[src/rtl/mul_pkg.sv]
// Shared multiply/divide package: FSM state encoding and default widths.
// The control unit uses the same encoding for its stall logic on both units.
package mul_pkg;

   localparam int unsigned MUL_WIDTH = 32;
   localparam int unsigned MUL_CNT_W = 6;

   typedef enum logic [1:0] {
      StIdle = 2'd0,
      StRun  = 2'd1,
      StFix  = 2'd2,
      StDone = 2'd3
   } mul_state_e;

endpackage

[src/rtl/mul_seq_if.sv]
// Start/ready/done handshake and operand/result bus of the sequential multiplier.
interface mul_seq_if #(
   parameter int unsigned WIDTH = mul_pkg::MUL_WIDTH
);

   logic             start;
   logic             is_signed;
   logic [WIDTH-1:0] Multiplicand;
   logic [WIDTH-1:0] Multiplier;
   logic             ready;
   logic             done;
   logic [WIDTH-1:0] Hi;
   logic [WIDTH-1:0] Lo;

   modport master (
      output start, is_signed, Multiplicand, Multiplier,
      input  ready, done, Hi, Lo
   );

   modport slave (
      input  start, is_signed, Multiplicand, Multiplier,
      output ready, done, Hi, Lo
   );

endinterface

[src/rtl/mul_step.sv]
// One shift-and-add iteration: conditionally add the multiplicand to the
// upper accumulator half, keeping the carry so the shift loses nothing.
module mul_step #(
   parameter int unsigned WIDTH = 32
) (
   input  logic [WIDTH-1:0] acc_hi,
   input  logic [WIDTH-1:0] mcand,
   input  logic             lsb,
   output logic             carry,
   output logic [WIDTH-1:0] sum
);

   // 33-bit add; an lsb of 0 adds nothing.
   always_comb begin
      {carry, sum} = {1'b0, acc_hi} + (lsb ? {1'b0, mcand} : '0);
   end

endmodule

[src/rtl/mul_seq.sv]
// Sequential shift-and-add multiplier for MULT/MULTU. Operands are reduced to
// magnitudes on accept, one multiplier bit is retired per RUN cycle, and the
// sign is restored by a single 64-bit negate in FIX.
module mul_seq
   import mul_pkg::*;
#(
   parameter int unsigned WIDTH = MUL_WIDTH,
   parameter int unsigned CNT_W = MUL_CNT_W
) (
   input logic     clk,
   input logic     rst,
   mul_seq_if.slave bus
);

   mul_state_e           state_q, state_d;
   logic [CNT_W-1:0]     cnt_q, cnt_d;
   logic                 neg_q, neg_d;
   logic [WIDTH-1:0]     mcand_q, mcand_d;
   logic [WIDTH-1:0]     mplier_q, mplier_d;
   logic [2*WIDTH-1:0]   acc_q, acc_d;
   logic [WIDTH-1:0]     hi_q, hi_d;
   logic [WIDTH-1:0]     lo_q, lo_d;

   logic                 step_carry;
   logic [WIDTH-1:0]     step_sum;
   logic                 a_neg;
   logic                 b_neg;

   mul_step #(
      .WIDTH (WIDTH)
   ) u_step (
      .acc_hi (acc_q[2*WIDTH-1:WIDTH]),
      .mcand  (mcand_q),
      .lsb    (mplier_q[0]),
      .carry  (step_carry),
      .sum    (step_sum)
   );

   assign a_neg = bus.is_signed & bus.Multiplicand[WIDTH-1];
   assign b_neg = bus.is_signed & bus.Multiplier[WIDTH-1];

   // Next-state logic: accept, iterate, sign fix-up.
   always_comb begin
      state_d  = state_q;
      cnt_d    = cnt_q;
      neg_d    = neg_q;
      mcand_d  = mcand_q;
      mplier_d = mplier_q;
      acc_d    = acc_q;
      hi_d     = hi_q;
      lo_d     = lo_q;

      unique case (state_q)
         StIdle, StDone: begin
            if (bus.start) begin
               neg_d    = a_neg ^ b_neg;
               // Unsigned magnitude, so |0x80000000| stays 0x80000000.
               mcand_d  = a_neg ? -bus.Multiplicand : bus.Multiplicand;
               mplier_d = b_neg ? -bus.Multiplier : bus.Multiplier;
               acc_d    = '0;
               cnt_d    = CNT_W'(WIDTH);
               state_d  = StRun;
            end else begin
               state_d  = StIdle;
            end
         end
         StRun: begin
            // {acc, mplier} >> 1 with the adder carry entering the top bit.
            acc_d    = {step_carry, step_sum, acc_q[WIDTH-1:1]};
            mplier_d = {acc_q[0], mplier_q[WIDTH-1:1]};
            cnt_d    = cnt_q - 1'b1;
            if (cnt_q == CNT_W'(1)) begin
               state_d = StFix;
            end
         end
         StFix: begin
            {hi_d, lo_d} = neg_q ? -acc_q : acc_q;
            state_d      = StDone;
         end
         default: begin
            state_d = StIdle;
         end
      endcase
   end

   // State and datapath registers; reset aborts any operation in flight.
   always_ff @(posedge clk or posedge rst) begin
      if (rst) begin
         state_q  <= StIdle;
         cnt_q    <= '0;
         neg_q    <= 1'b0;
         mcand_q  <= '0;
         mplier_q <= '0;
         acc_q    <= '0;
         hi_q     <= '0;
         lo_q     <= '0;
      end else begin
         state_q  <= state_d;
         cnt_q    <= cnt_d;
         neg_q    <= neg_d;
         mcand_q  <= mcand_d;
         mplier_q <= mplier_d;
         acc_q    <= acc_d;
         hi_q     <= hi_d;
         lo_q     <= lo_d;
      end
   end

   // Handshake outputs decode directly from state so reset forces ready=1 at once.
   always_comb begin
      bus.ready = (state_q == StIdle) || (state_q == StDone);
      bus.done  = (state_q == StDone);
      bus.Hi    = hi_q;
      bus.Lo    = lo_q;
   end

endmodule

[src/flat_wrapper.sv]
// flat-port wrapper written by rule: the top's interface ports become plain ports
module mul_seq_flat import mul_pkg::*;
#(
   parameter int unsigned WIDTH = MUL_WIDTH,
   parameter int unsigned CNT_W = MUL_CNT_W
)
  (clk, rst, bus_start, bus_is_signed, bus_Multiplicand, bus_Multiplier, bus_ready, bus_done, bus_Hi, bus_Lo);
  mul_seq_if #(.WIDTH(WIDTH)) bus_i ();
  input logic clk;
  input logic rst;
  input wire logic [$bits(bus_i.start)-1:0] bus_start;
  input wire logic [$bits(bus_i.is_signed)-1:0] bus_is_signed;
  input wire logic [$bits(bus_i.Multiplicand)-1:0] bus_Multiplicand;
  input wire logic [$bits(bus_i.Multiplier)-1:0] bus_Multiplier;
  output wire logic [$bits(bus_i.ready)-1:0] bus_ready;
  output wire logic [$bits(bus_i.done)-1:0] bus_done;
  output wire logic [$bits(bus_i.Hi)-1:0] bus_Hi;
  output wire logic [$bits(bus_i.Lo)-1:0] bus_Lo;
  assign bus_i.start = bus_start;
  assign bus_i.is_signed = bus_is_signed;
  assign bus_i.Multiplicand = bus_Multiplicand;
  assign bus_i.Multiplier = bus_Multiplier;
  assign bus_ready = bus_i.ready;
  assign bus_done = bus_i.done;
  assign bus_Hi = bus_i.Hi;
  assign bus_Lo = bus_i.Lo;
  mul_seq #(.WIDTH(WIDTH), .CNT_W(CNT_W)) u_core (.clk(clk), .rst(rst), .bus(bus_i));
endmodule
[config.mk]
export PLATFORM = asap7
export DESIGN_NAME = mul_seq_flat
export DESIGN_NICKNAME = d
export VERILOG_FILES = /design/src/rtl/mul_pkg.sv /design/src/rtl/mul_seq_if.sv /design/src/rtl/mul_step.sv /design/src/rtl/mul_seq.sv /design/src/flat_wrapper.sv
export SDC_FILE = /design/constraint.sdc
export NUM_CORES = 1
export LEC_CHECK = 0
export ABC_CLOCK_PERIOD_IN_PS = 1245
export BUFFER_PORTS_ARGS = -buffer_cell BUFx2_ASAP7_75t_R
export CORE_UTILIZATION = 50
export CORNER = WC
export DETAILED_ROUTE_END_ITERATION = 10
export PLACE_DENSITY = 0.8
export RECOVER_POWER = 50
export SLEW_MARGIN = 0
export SYNTH_ARGS = -nofsm -noshare
export SYNTH_HDL_FRONTEND = slang
export SYNTH_SLANG_ARGS = --single-unit
[constraint.sdc]
# times in ps, capacitances in fF
create_clock -name clk -period 1245 [get_ports clk]
set_clock_uncertainty 10 [all_clocks]
set_input_delay 186.75 -clock clk [delete_from_list [all_inputs] [get_ports clk]]
set_output_delay 186.75 -clock clk [all_outputs]
set_load 0.5 [all_outputs]
Yosys cells after proc, flatten, opt, wreduce, memory -nomap -nowiden
Cells that the tools add are included.
{"block": "word_totals", "regBits": 201, "latch_bits": 0, "ram_bits": 0, "rom_bits": 0, "input_bits": 68, "out_inout_bits": 66, "elab_cells": 41, "mem_count": 0}
{"block": "classes", "n_addsub": 5, "multipliers": 0, "div": 0, "order_cmp": 0, "n_eq_ne": 6, "shifts": 0, "muxes": 13, "n_bitwise": 3, "reduce_logical": 6}
{"op": "32-bit two-way mux", "count": 4}
{"op": "64-bit two-way mux", "count": 2}
{"op": "64-bit case mux with 2 select lines", "count": 1}
{"op": "32-bit negation", "count": 2}
{"op": "64-bit negation", "count": 1}
{"op": "32-bit case mux with 2 select lines", "count": 1}
{"op": "32-bit by 33-bit adder with 33-bit output", "count": 1}
{"op": "6-bit case mux with 2 select lines", "count": 1}
{"op": "6-bit by 1-bit == test with 1-bit output (second input constant)", "count": 1}
{"op": "6-bit two-way mux", "count": 1}
{"op": "2-bit case mux with 3 select lines", "count": 1}
{"op": "6-bit by 1-bit subtractor with 6-bit output (second input constant)", "count": 1}
{"op": "2-bit == test (second input constant)", "count": 2}
{"op": "2-bit AND reduction", "count": 2}
{"op": "1-bit AND", "count": 2}
{"op": "2-bit by 1-bit == test with 1-bit output (second input constant)", "count": 1}
{"op": "2-bit logical NOT", "count": 1}
{"op": "2-bit two-way mux", "count": 1}
{"op": "2-bit by 1-bit inequality test with 1-bit output (second input constant)", "count": 1}
{"op": "2-bit inequality test (second input constant)", "count": 1}
{"op": "2-bit nonzero test", "count": 1}
{"op": "2-bit OR reduction", "count": 1}
{"op": "1-bit logical OR", "count": 1}
{"op": "1-bit two-way mux", "count": 1}
{"op": "1-bit bitwise XOR", "count": 1}

Longest topological paths before layout
Gate-level depths: netlist of run 1.
{"block": "logic_depth", "depth_word": 4, "mapped_depth": 17}

Cells and area by module
Synthesis of run 1 repeated with hierarchy kept, for this count alone.
{"block": "unflattened", "cells_unflattened": 1817, "area_unflattened_um2": 237.144}
{"mod": "mul_seq", "n_inst": 1, "cells_each": 1241, "area_each_um2": 177.395, "seq_area_each_um2": 76.195}
{"mod": "mul_step", "n_inst": 1, "cells_each": 576, "area_each_um2": 59.749, "seq_area_each_um2": 0.000}

Least setup slack after synthesis of run 1
Ideal clock, no wire load.
{"block": "synth_timing", "path_type": "register to register", "from": "reg u_core.mplier_q[0]", "to": "reg u_core.acc_q[55]", "setup_ps": 33.3, "arrival_time_ps": 850.2, "setup_slack_ps": 351.6, "stages_incl_launch_ff": 18, "period_less_slack_ps": 893.4, "cell_sequence": "DFFASRHQNx1 BUFx2 BUFx2 BUFx2 BUFx2 BUFx2 OR3x1 INVx1 FAx1 AO221x1 OA22x2 AO211x2 NAND3x1 AO21x1 AO21x1 XOR2x2 AO32x1 BUFx2"}
{"block": "synth_between", "elab_chain_cells": 3}
{"element": "start, declared", "line_no": "mul_seq.sv:19", "rtl": "logic [WIDTH-1:0] mplier_q, mplier_d;"}
{"element": "start signal, assigned", "line_no": "mul_seq.sv:102", "rtl": "mplier_q <= mplier_d;"}
{"element": "32-bit two-way mux", "line_no": "mul_step.sv:15", "rtl": "{carry, sum} = {1'b0, acc_hi} + (lsb ? {1'b0, mcand} : '0);"}
{"element": "32-bit by 33-bit adder with 33-bit output", "line_no": "mul_step.sv:15"}
{"element": "64-bit case mux with 2 select lines", "line_no": "mul_seq.sv:53", "rtl": "unique case (state_q)"}
{"element": "end signal, assigned", "line_no": "mul_seq.sv:94", "rtl": "acc_q <= '0;"}
{"element": "end signal, assigned", "line_no": "mul_seq.sv:103", "rtl": "acc_q <= acc_d;"}
{"element": "end, declared", "line_no": "mul_seq.sv:20", "rtl": "logic [2*WIDTH-1:0] acc_q, acc_d;"}
No other way between the ends.
A chain may end at the register's enable or synchronous reset.

Worst setup path after layout of run 1
{"block": "layout_timing", "from": "reg u_core.state_q[0]", "to": "out bus_ready"}
{"block": "layout_between", "elab_chain_cells": 2, "word_cells_on_any_way": 3, "classes_between": "eq/ne (1); reduce/logical (2)"}
{"element": "start, declared", "line_no": "mul_seq.sv:15", "rtl": "mul_state_e state_q, state_d;"}
{"element": "start signal, assigned", "line_no": "mul_seq.sv:89", "rtl": "state_q <= StIdle;"}
{"element": "start signal, assigned", "line_no": "mul_seq.sv:98", "rtl": "state_q <= state_d;"}
{"element": "2-bit == test / 2-bit logical NOT (equally long branches)", "line_no": "mul_seq.sv:111", "rtl": "bus.ready = (state_q == StIdle) || (state_q == StDone);"}
{"element": "1-bit logical OR *", "line_no": "mul_seq.sv:111"}
{"element": "end, declared", "line_no": "flat_wrapper.sv:15", "rtl": "output wire logic [$bits(bus_i.ready)-1:0] bus_ready;"}
Mark *: on every way between the ends. The rest lies on a longest branch, timed or not.

==> results.ini, run 1 <==
[die]
fp.dieW_um = 22.5
die_area_um2 = 506
start_util = 0.508
dieHeight_um = 22.5
core_area_um2 = 413
num_io_pins = 134
fp-row-count = 75

[sta]
rsz0062_at_grt = false
slew_headroom = -0.681
period_minus_slack_ps = 888
maxSlewViolCount = 127
timing.fmax_mhz = 1130
finalSetupTns_ps = 0
whs_ps = 69.3
hold_violations = 0
tightest_slew_ps = 538
setup_viol = 0
period_share = 0.713

[clock_network]
cts_made_buffers = 26
cts_tree = done
cts_resized = 0
cts.path.max_buffers = 3
cts_setup_buffers = 0
cts_root_buffer = BUFx4
hold_buffers = 0
clock_sinks = 201
clk_latency_ps = 147
cts_max_level = 1
clk_pin_slew_ps = 23

[synthesis]
ys_types = 43
ys_warn_count = 1
ys_seq_area_frac = 0.363
synthTopCellsByArea = DFFASRHQNx1 (36%), AO21x1 (7.3%), XNOR2x2 (7.0%)
synth-seq-cells = 201
avgSynthCellArea_um2 = 0.139
synthesis.area_um2 = 210
yosysTopAreaCellShare = 0.363
syn-instance-count = 1513
synth_top_area_cell = DFFASRHQNx1

[critical_path]
cp.buffers_inverters = 3
cp_slowest_cell = DFFASRHQNx1
critPathLaunch = u_core.state_q[0]
crit_path_start_kind = register
crit_arrival_ps = 691
path_cells = INVx1 -> NAND2x1 -> BUFx5 -> AND2x2 -> BUFx2
r2r_start = u_core.state_q[0]
slowest_delay_ps = 167
crit_required_ps = 1048
end_kind = output port
path_delay_family = buffers and inverters
crit_type = reg2out
crit_fanout = 66

[hold_path]
hp-start = bus_Multiplicand[30]
hold_path_class = in2reg

[placed_design]
gp_congestion = 0.569
dp_hpwl_mm = 3.11
io_buffer_count = 133

[cells_and_area]
final_layout_size_suffix_gt1_frac = 0.362
multi_input_area_um2 = 120
fin_nets = 1829
fill_cells = 2082
seq_area_um2 = 76.2
antenna_cells = 0
layout_common_cells = DFFASRHQNx1 (201), TIEHIx1 (201), AO21x1 (175), BUFx2 (146), AND2x2 (115)
area_delta_synth_final_pct = 10.4

[power_and_ir_drop]
swShare = 0.248
vdd_drop_max_mv = 0.547
p_seq_frac = 0.381
power_density_mw_per_mm2 = 1150
clkPwrFrac = 0.525
leakage_uw = 2.96
power_frac_comb = 0.094
p_int_uw = 198
p_switching_uw = 66.2

[outcome]
violations = max-slew violations
outcome = finished, violations left

[global_route]
grtUsageTotal = 0.0972
overflow = 0
grt_max_degree = 84
grt_pass1_wl_mm = 6.60
first_global_vias = 13100

[route]
drtPass1Iterations = 4
antenna_left = 0
drt-total-wl_mm = 4.12
route.detailed.drc = 0
routed_via_density = 7.55
drtIter0Drc = 365
vias = 14600
wl_per_cell_um = 2.14

[job]
maxCapViolCount = 0

## worst register-to-register path: stages, from the launching register on
cell	delay, ps
DFFASRHQNx1	167
INVx1	106
MAJx2	126
NAND2x1	146
BUFx5	132
OA21x2	92
## path summary, 6_finish.rpt
kind / to / slack [ps] / depth (start not counted)
worst max-delay path: bus_ready / 357 / 5
worst min-delay path: u_core.mcand_q[30] / 69 / 3
worst max register to register: u_core.mcand_q[6] / 429 / 5
worst min register to register: u_core.mplier_q[19] / 72 / 1
max in group asynchronous: u_core.acc_q[22] / 626 / 3
min in group asynchronous: u_core.bus.Lo[31] / 172 / 2
## stage by stage
stage	cells	instance area, um2	utilization	setup WS [ps]	power [uW]
after CTS	1927	232	0.561	348	268
after floorplan	1713	219	-	77.6	124
after global routing	1927	232	0.560	312	275
final	1927	232	0.560	357	267
after detailed placement	1882	225	0.543	423	129
after global placement	1882	225	0.543	431	129
## cell type report
type	instances	area share
multi-input combinational	1077	0.516
sequential	201	0.329
timing repair buffer	147	0.0471
tie	201	0.0380
clock buffer	43	0.0307
inverter	106	0.0200
tap	150	0.0189
clock inverter	2	0.000629
## metal layers
metal  vias to the layer above  global-route usage  routed length, um
M5                           0              0.0181                 99
M6                           0                   0                  0
M1                        5500                   -                  -
M7                           -                   0                  0
M4                          93              0.0204                423
M2                        8141               0.253               1660
M3                         822               0.186               1940
## Yosys cell counts
cell type,n
NAND3x1,8
AND5x1,7
OA22x2,3
MAJx2,19
OR4x1,6
BUFx2,121
AOI21x1,17
OAI21x1,39
AO222x2,2
BUFx6f,1
NOR2x1,53
BUFx3,3
OA211x2,13
BUFx4,3
AOI221x1,1
OR2x2,35
AND3x1,58
AO21x1,175
AND4x1,33
OR3x1,50
XOR2x2,66
FAx1,1
NOR3x1,2
AO31x2,4
AO221x1,9
OR5x1,7
XNOR2x2,92
DFFASRHQNx1,201
OAI22x1,65
AO22x1,2
AOI22x1,1
INVx1,106
AND4x2,1
OA222x2,1
OA21x2,94
AO32x1,21
AO211x2,5
AND5x2,1
TIEHIx1,1
AND2x2,115
OA31x2,1
NAND2x1,65
AOI211x1,5
## state kept, by name, summed over array words and instances (netlist names)
register,count
u_core.acc_q,64
u_core.bus.Hi,32
u_core.bus.Lo,32
u_core.cnt_q,6
u_core.mcand_q,32
u_core.mplier_q,32
u_core.neg_q,1
u_core.state_q,2
## cells by family (layout without fill, tap and decap cells)
group,count (synthesis),after routing,synth area share
buf+inv,234,298,0.0675
xor+xnor,158,158,0.121
other cells,1,201,0.000208
fa+ha+maj,20,20,0.0128
flops,201,201,0.363
simple gates,441,441,0.193
compound gates,458,458,0.243
## power by group through the flow
stage,sequential [uW],clock (uW),combinational [uW]
detailed placement,104,0,25.0
CTS,102,141,25.0
floorplan,105,0,18.9
global placement,104,0,24.7
finish,102,140,25.0
global route,102,147,26.5
Note: power is estimated with default switching activity, not from simulation.
==> inputs of run 2 (changes only) <==
ABC_CLOCK_PERIOD_IN_PS = 925   (was 1245)
clock period = 925 ps   (was 1245 ps; I/O delays follow)
==> results.ini, run 2 (synthesis gave the netlist of run 1 again) <==
[critical_path]
end_kind = async pin
crit_required_ps = 1078  ; +30 ps
worstRegToRegCells = 8  ; +3
crit_fanout = 74  ; +12%
r2r_end = u_core.bus.Hi[29]
crit_type = in2async
r2r_setup_slack_ps = 209  ; -219 ps
r2r_start = u_core.acc_q[0]
crit_path_start_kind = primary input
crit_arrival_ps = 937  ; +246 ps

[cells_and_area]
layout_common_cells = DFFASRHQNx1 (201), TIEHIx1 (201), AO21x1 (175), BUFx2 (146), AND2x2 (115)
fin_nets = 1830  ; +0.055%
final_layout_size_suffix_gt1_frac = 0.363  ; +0.00107
largest_reg_flops = 64  ; unchanged
antenna_cells = 0  ; unchanged
instances_no_fill = 1930  ; +0.16%
area_delta_synth_final_pct = 10.4  ; about the same
fin_area_um2 = 232  ; about the same
regMostFlops = u_core.acc_q

[clock_network]
cts.path.max_buffers = 3  ; unchanged
cts_max_level = 1  ; unchanged
cts_resized = 0  ; unchanged
clk_pin_slew_ps = 23  ; about the same
clock_sinks = 201  ; unchanged
cts_setup_buffers = 0  ; unchanged
cts_root_buffer = BUFx4
hold_buffers = 0  ; unchanged
clk_latency_ps = 146  ; -2 ps
cts_tree = done
cts_made_buffers = 26  ; unchanged

[hold_path]
hold_path_end = u_core.mcand_q[30]
hold_path_class = in2reg
holdPathStages = 3  ; unchanged
hp-start = bus_Multiplicand[30]

[outcome]
violations = max-capacitance violations, max-slew violations
outcome = finished, violations left

[route]
antenna_left = 0  ; unchanged
wl_per_cell_um = 2.16  ; +1.1%
route.detailed.drc = 0  ; unchanged
drtPass1Iterations = 4  ; unchanged
drtIter0Drc = 366  ; +0.27%
routed_via_density = 7.58  ; +0.29%
vias = 14600  ; +0.45%
drt-total-wl_mm = 4.17  ; +1.3%

[power_and_ir_drop]
power_density_mw_per_mm2 = 1530  ; +33%
leakage_uw = 2.97  ; +0.11%
vdd_drop_max_mv = 0.832  ; +52%

[sta]
hold_violations = 0  ; unchanged
maxSlewViolCount = 137  ; +7.9%
period_share = 0.848
period_minus_slack_ps = 784
timing.fmax_mhz = 1280
tightest_slew_ps = 976  ; +438 ps
rsz0062_at_grt = false
slew_headroom = -2.05  ; -1.37
setup_viol = 0  ; unchanged
finalSetupTns_ps = 0  ; unchanged
fin_ws_ps = 141  ; -216 ps

[die]
fp-row-count = 75  ; unchanged
core_area_um2 = 413  ; unchanged
die_area_um2 = 506  ; unchanged
dieHeight_um = 22.5  ; unchanged
fp.dieW_um = 22.5  ; unchanged
start_util = 0.508  ; unchanged
num_io_pins = 134  ; unchanged

[placed_design]
io_buffer_count = 133  ; unchanged
pre_cts_ws_ps = 149  ; -275 ps
dp_hpwl_mm = 3.10  ; -0.35%
dp_cells = 1883  ; +0.053%
post_dp_cell_area_um2 = 225  ; about the same
gp_congestion = 0.558  ; -2.0%

[job]
maxCapViolCount = 1  ; +1

[global_route]
grt_pass1_wl_mm = 6.64  ; +0.61%
overflow = 0  ; unchanged
first_global_vias = 13200  ; +1.0%
grt_max_degree = 75  ; -11%
grtUsageTotal = 0.0977  ; +0.000526

-- run 2: power by group --
group | switching, uW | internal (uW) | total, uW
Sequential | 0 | 136 | 137
Clock | 71.7 | 114 | 186
Combinational | 16.9 | 13.7 | 33.0
Total | 88.6 | 264 | 355
-- run 2: how the worst max path moves through the flow --
stage / depth (start not counted) / endpoint / start / slack, ps
floorplan: 17 / u_core.acc_q[55] / u_core.mplier_q[0] / 32
global placement: 9 / u_core.mcand_q[25] / bus_Multiplicand[3] / 158
detailed placement: 9 / u_core.mcand_q[29] / bus_Multiplicand[3] / 149
CTS: 4 / bus_ready / u_core.state_q[1] / 198
global route: 3 / u_core.mcand_q[26] / rst / 89
finish: 3 / u_core.mcand_q[26] / rst / 141
-- run 2: metrics by stage --
stage / utilization / hold slack, ps / power [uW]
detailed placement: 0.544 / 71.0 / 173
floorplan: - / 68.0 / 165
CTS: 0.561 / 16.8 / 357
global route: 0.561 / 13.5 / 367
finish: 0.561 / 25.3 / 355
global placement: 0.544 / 71.3 / 172
-- run 2: worst max-delay path, stage by stage --
cell	delay, ps
BUFx2	25
INVx1	397
BUFx2	319
-- run 2: cell type report --
cell class,count,area [um2]
Fill cell,2091,182
Multi-Input combinational cell,1077,120
Sequential cell,201,76.2
Timing Repair Buffer,148,11.1
Tie cell,201,8.79
Clock buffer,45,7.10
Inverter,106,4.64
Tap cell,150,4.37
Clock inverter,2,0.160
-- run 2: per-layer routing --
layer  global-route usage  routed length [um]  vias up
M4                 0.0175                 378       91
M5                 0.0173                  88        0
M6                      0                   0        0
M1                      -                   -     5504
M2                  0.249                1680     8196
M3                  0.194                2020      830
M7                      0                   0        -
==> inputs of run 3 (changes only) <==
ABC_CLOCK_PERIOD_IN_PS = 719   (was 925)
PLACE_DENSITY = 0.83   (was 0.8)
clock period = 719 ps   (was 925 ps; I/O delays follow)
==> results.ini, run 3 (synthesis gave the netlist of run 1 again) <==
[placed_design]
pre_cts_ws_ps = 34.9  ; -114 ps
dp_cells = 1901  ; +0.96%
gp_congestion = 0.557  ; -0.16%
dp_hpwl_mm = 3.16  ; +2.0%
io_buffer_count = 133  ; unchanged

[sta]
tightest_slew_ps = 364  ; -612 ps
period_share = 0.930
slew_headroom = -0.137  ; +1.91
timing.fmax_mhz = 1500
period_minus_slack_ps = 669
setup_viol = 0  ; unchanged
fin_ws_ps = 50.4  ; -90.7 ps
hold_violations = 0  ; unchanged
rsz0062_at_grt = false
maxSlewViolCount = 51  ; -63%

[global_route]
busiest_layer = M2
m2_usage = 0.248  ; -0.000652
grt_max_degree = 78  ; +4.0%
grtUsageTotal = 0.0986  ; +0.000894
use_m3 = 0.197  ; +0.00211
use_m4 = 0.0198  ; +0.00222
overflow = 0  ; unchanged
grt_pass1_wl_mm = 6.69  ; +0.86%
first_global_vias = 13500  ; +2.0%

[route]
routed_via_density = 7.52  ; -0.76%
wl_per_cell_um = 2.15  ; -0.46%
vias = 14700  ; +0.37%
drtPass1Iterations = 4  ; unchanged
drtIter0Drc = 421  ; +15%
drt-total-wl_mm = 4.20  ; +0.67%
antenna_left = 0  ; unchanged
route.detailed.drc = 0  ; unchanged

[outcome]
outcome = finished, violations left
violations = max-slew violations

[critical_path]
slowest_delay_ps = 112  ; -285 ps
crit_path_start_kind = register
end_kind = register
path_delay_family = simple AND/OR/NAND/NOR gates
crit_fanout = 8  ; -89%
cp_slowest_cell = DFFASRHQNx1
crit_type = reg2reg
crit_arrival_ps = 791  ; -146 ps
cp.buffers_inverters = 0  ; -3
crit_required_ps = 841  ; -237 ps
path_cells = AND4x1 -> AND5x1 -> AND4x2 -> AND5x2 -> AND4x1 -> AO21x1 -> XNOR2x2 -> AO21x1

[clock_network]
clk_latency_ps = 147  ; +2 ps
cts_made_buffers = 26  ; unchanged
cts_root_buffer = BUFx4
clk_pin_slew_ps = 24  ; about the same
cts_tree = done
clock_sinks = 201  ; unchanged
cts.path.max_buffers = 3  ; unchanged
cts_max_level = 1  ; unchanged

[die]
fp.dieW_um = 22.5  ; unchanged
fp-row-count = 75  ; unchanged
die_area_um2 = 506  ; unchanged
start_util = 0.508  ; unchanged
core_area_um2 = 413  ; unchanged
dieHeight_um = 22.5  ; unchanged
num_io_pins = 134  ; unchanged

[cells_and_area]
fill_cells = 2110  ; +0.91%
layout_common_cells = DFFASRHQNx1 (201), TIEHIx1 (201), AO21x1 (174), BUFx2 (171), AND2x2 (115)
area_delta_synth_final_pct = 11.3
fin_nets = 1853  ; +1.3%
instances_no_fill = 1952  ; +1.1%
antenna_cells = 0  ; unchanged
final_layout_size_suffix_gt1_frac = 0.373  ; +0.00944
regMostFlops = u_core.acc_q
largest_reg_flops = 64  ; unchanged

[power_and_ir_drop]
p_total_uw = 457  ; +28%
leakage_uw = 3.01  ; +1.5%
vdd_drop_max_mv = 1.17  ; +40%
power_density_mw_per_mm2 = 1950  ; +27%

[job]
maxCapViolCount = 0  ; -1

[hold_path]
hold_path_class = in2reg

-- run 3: cell count changes in the layout (fill, tap and decap cells not counted), moves of 2 or more --
cell,previous run,this run
BUFx2,146,171
BUFx8,34,30
BUFx6f,0,2
INVx6,0,2
-- run 3: layer usage --
metal | routed length [um] | vias to the layer above | part of all wire
M1 | - | 5549 | -
M2 | 1610 | 8128 | 0.38
M3 | 2030 | 895 | 0.48
M4 | 462 | 103 | 0.11
M5 | 96 | 0 | 0.023
M6 | 0 | 0 | 0
M7 | 0 | - | 0
-- run 3: cell type report --
class | instances | area [um2] | area share
multi-input combinational | 1077 | 120 | 0.512
tap | 150 | 4.37 | 0.0187
clock buffer | 44 | 6.98 | 0.0299
inverter | 106 | 4.71 | 0.0202
clock inverter | 2 | 0.190 | 0.000811
timing repair buffer | 171 | 12.8 | 0.0549
tie | 201 | 8.79 | 0.0376
sequential | 201 | 76.2 | 0.326
-- run 3: path summary, 6_finish.rpt --
kind,startpoint,end,slack [ps],cells past startpoint
max,u_core.acc_q[3],u_core.bus.Hi[29],50,8
min,bus_Multiplicand[16],u_core.mcand_q[16],14,4
max reg2reg,u_core.acc_q[3],u_core.bus.Hi[29],50,8
min reg2reg,u_core.mplier_q[2],u_core.mplier_q[2],72,1
max in group asynchronous,rst,u_core.mplier_q[20],409,4
min in group asynchronous,rst,u_core.bus.Hi[0],23,3
-- run 3: where the power goes --
part / switching, uW / leakage, uW / internal, uW
registers: 0 / 0.466 / 175
logic: 21.8 / 2.41 / 17.8
clock network: 93.3 / 0.133 / 145
total: 115 / 3.01 / 338
-- run 3: through the flow --
step / util / setup TNS [ps] / area (um2) / hold slack [ps]
after floorplan: - / -115 / 219 / 68.0
after global placement: 0.547 / 0 / 226 / 70.8
after detailed placement: 0.547 / 0 / 226 / 71.7
after CTS: 0.566 / 0 / 234 / 7.73
after global routing: 0.565 / 0 / 234 / 1.30
final: 0.565 / 0 / 234 / 13.7
-- run 3: tightest hold or removal path, delay by kind of cell --
kind                   cells  cell delay [ps]
AOI/OAI and AO/OA          3               55
buffers and inverters      1               29
-- run 3: what timing repair did --
action                    4_1_cts  5_1_grt
setup buffers                   0        0
resized for setup               0        0
hold buffers                    5        0
hold endpoints to repair       21        0
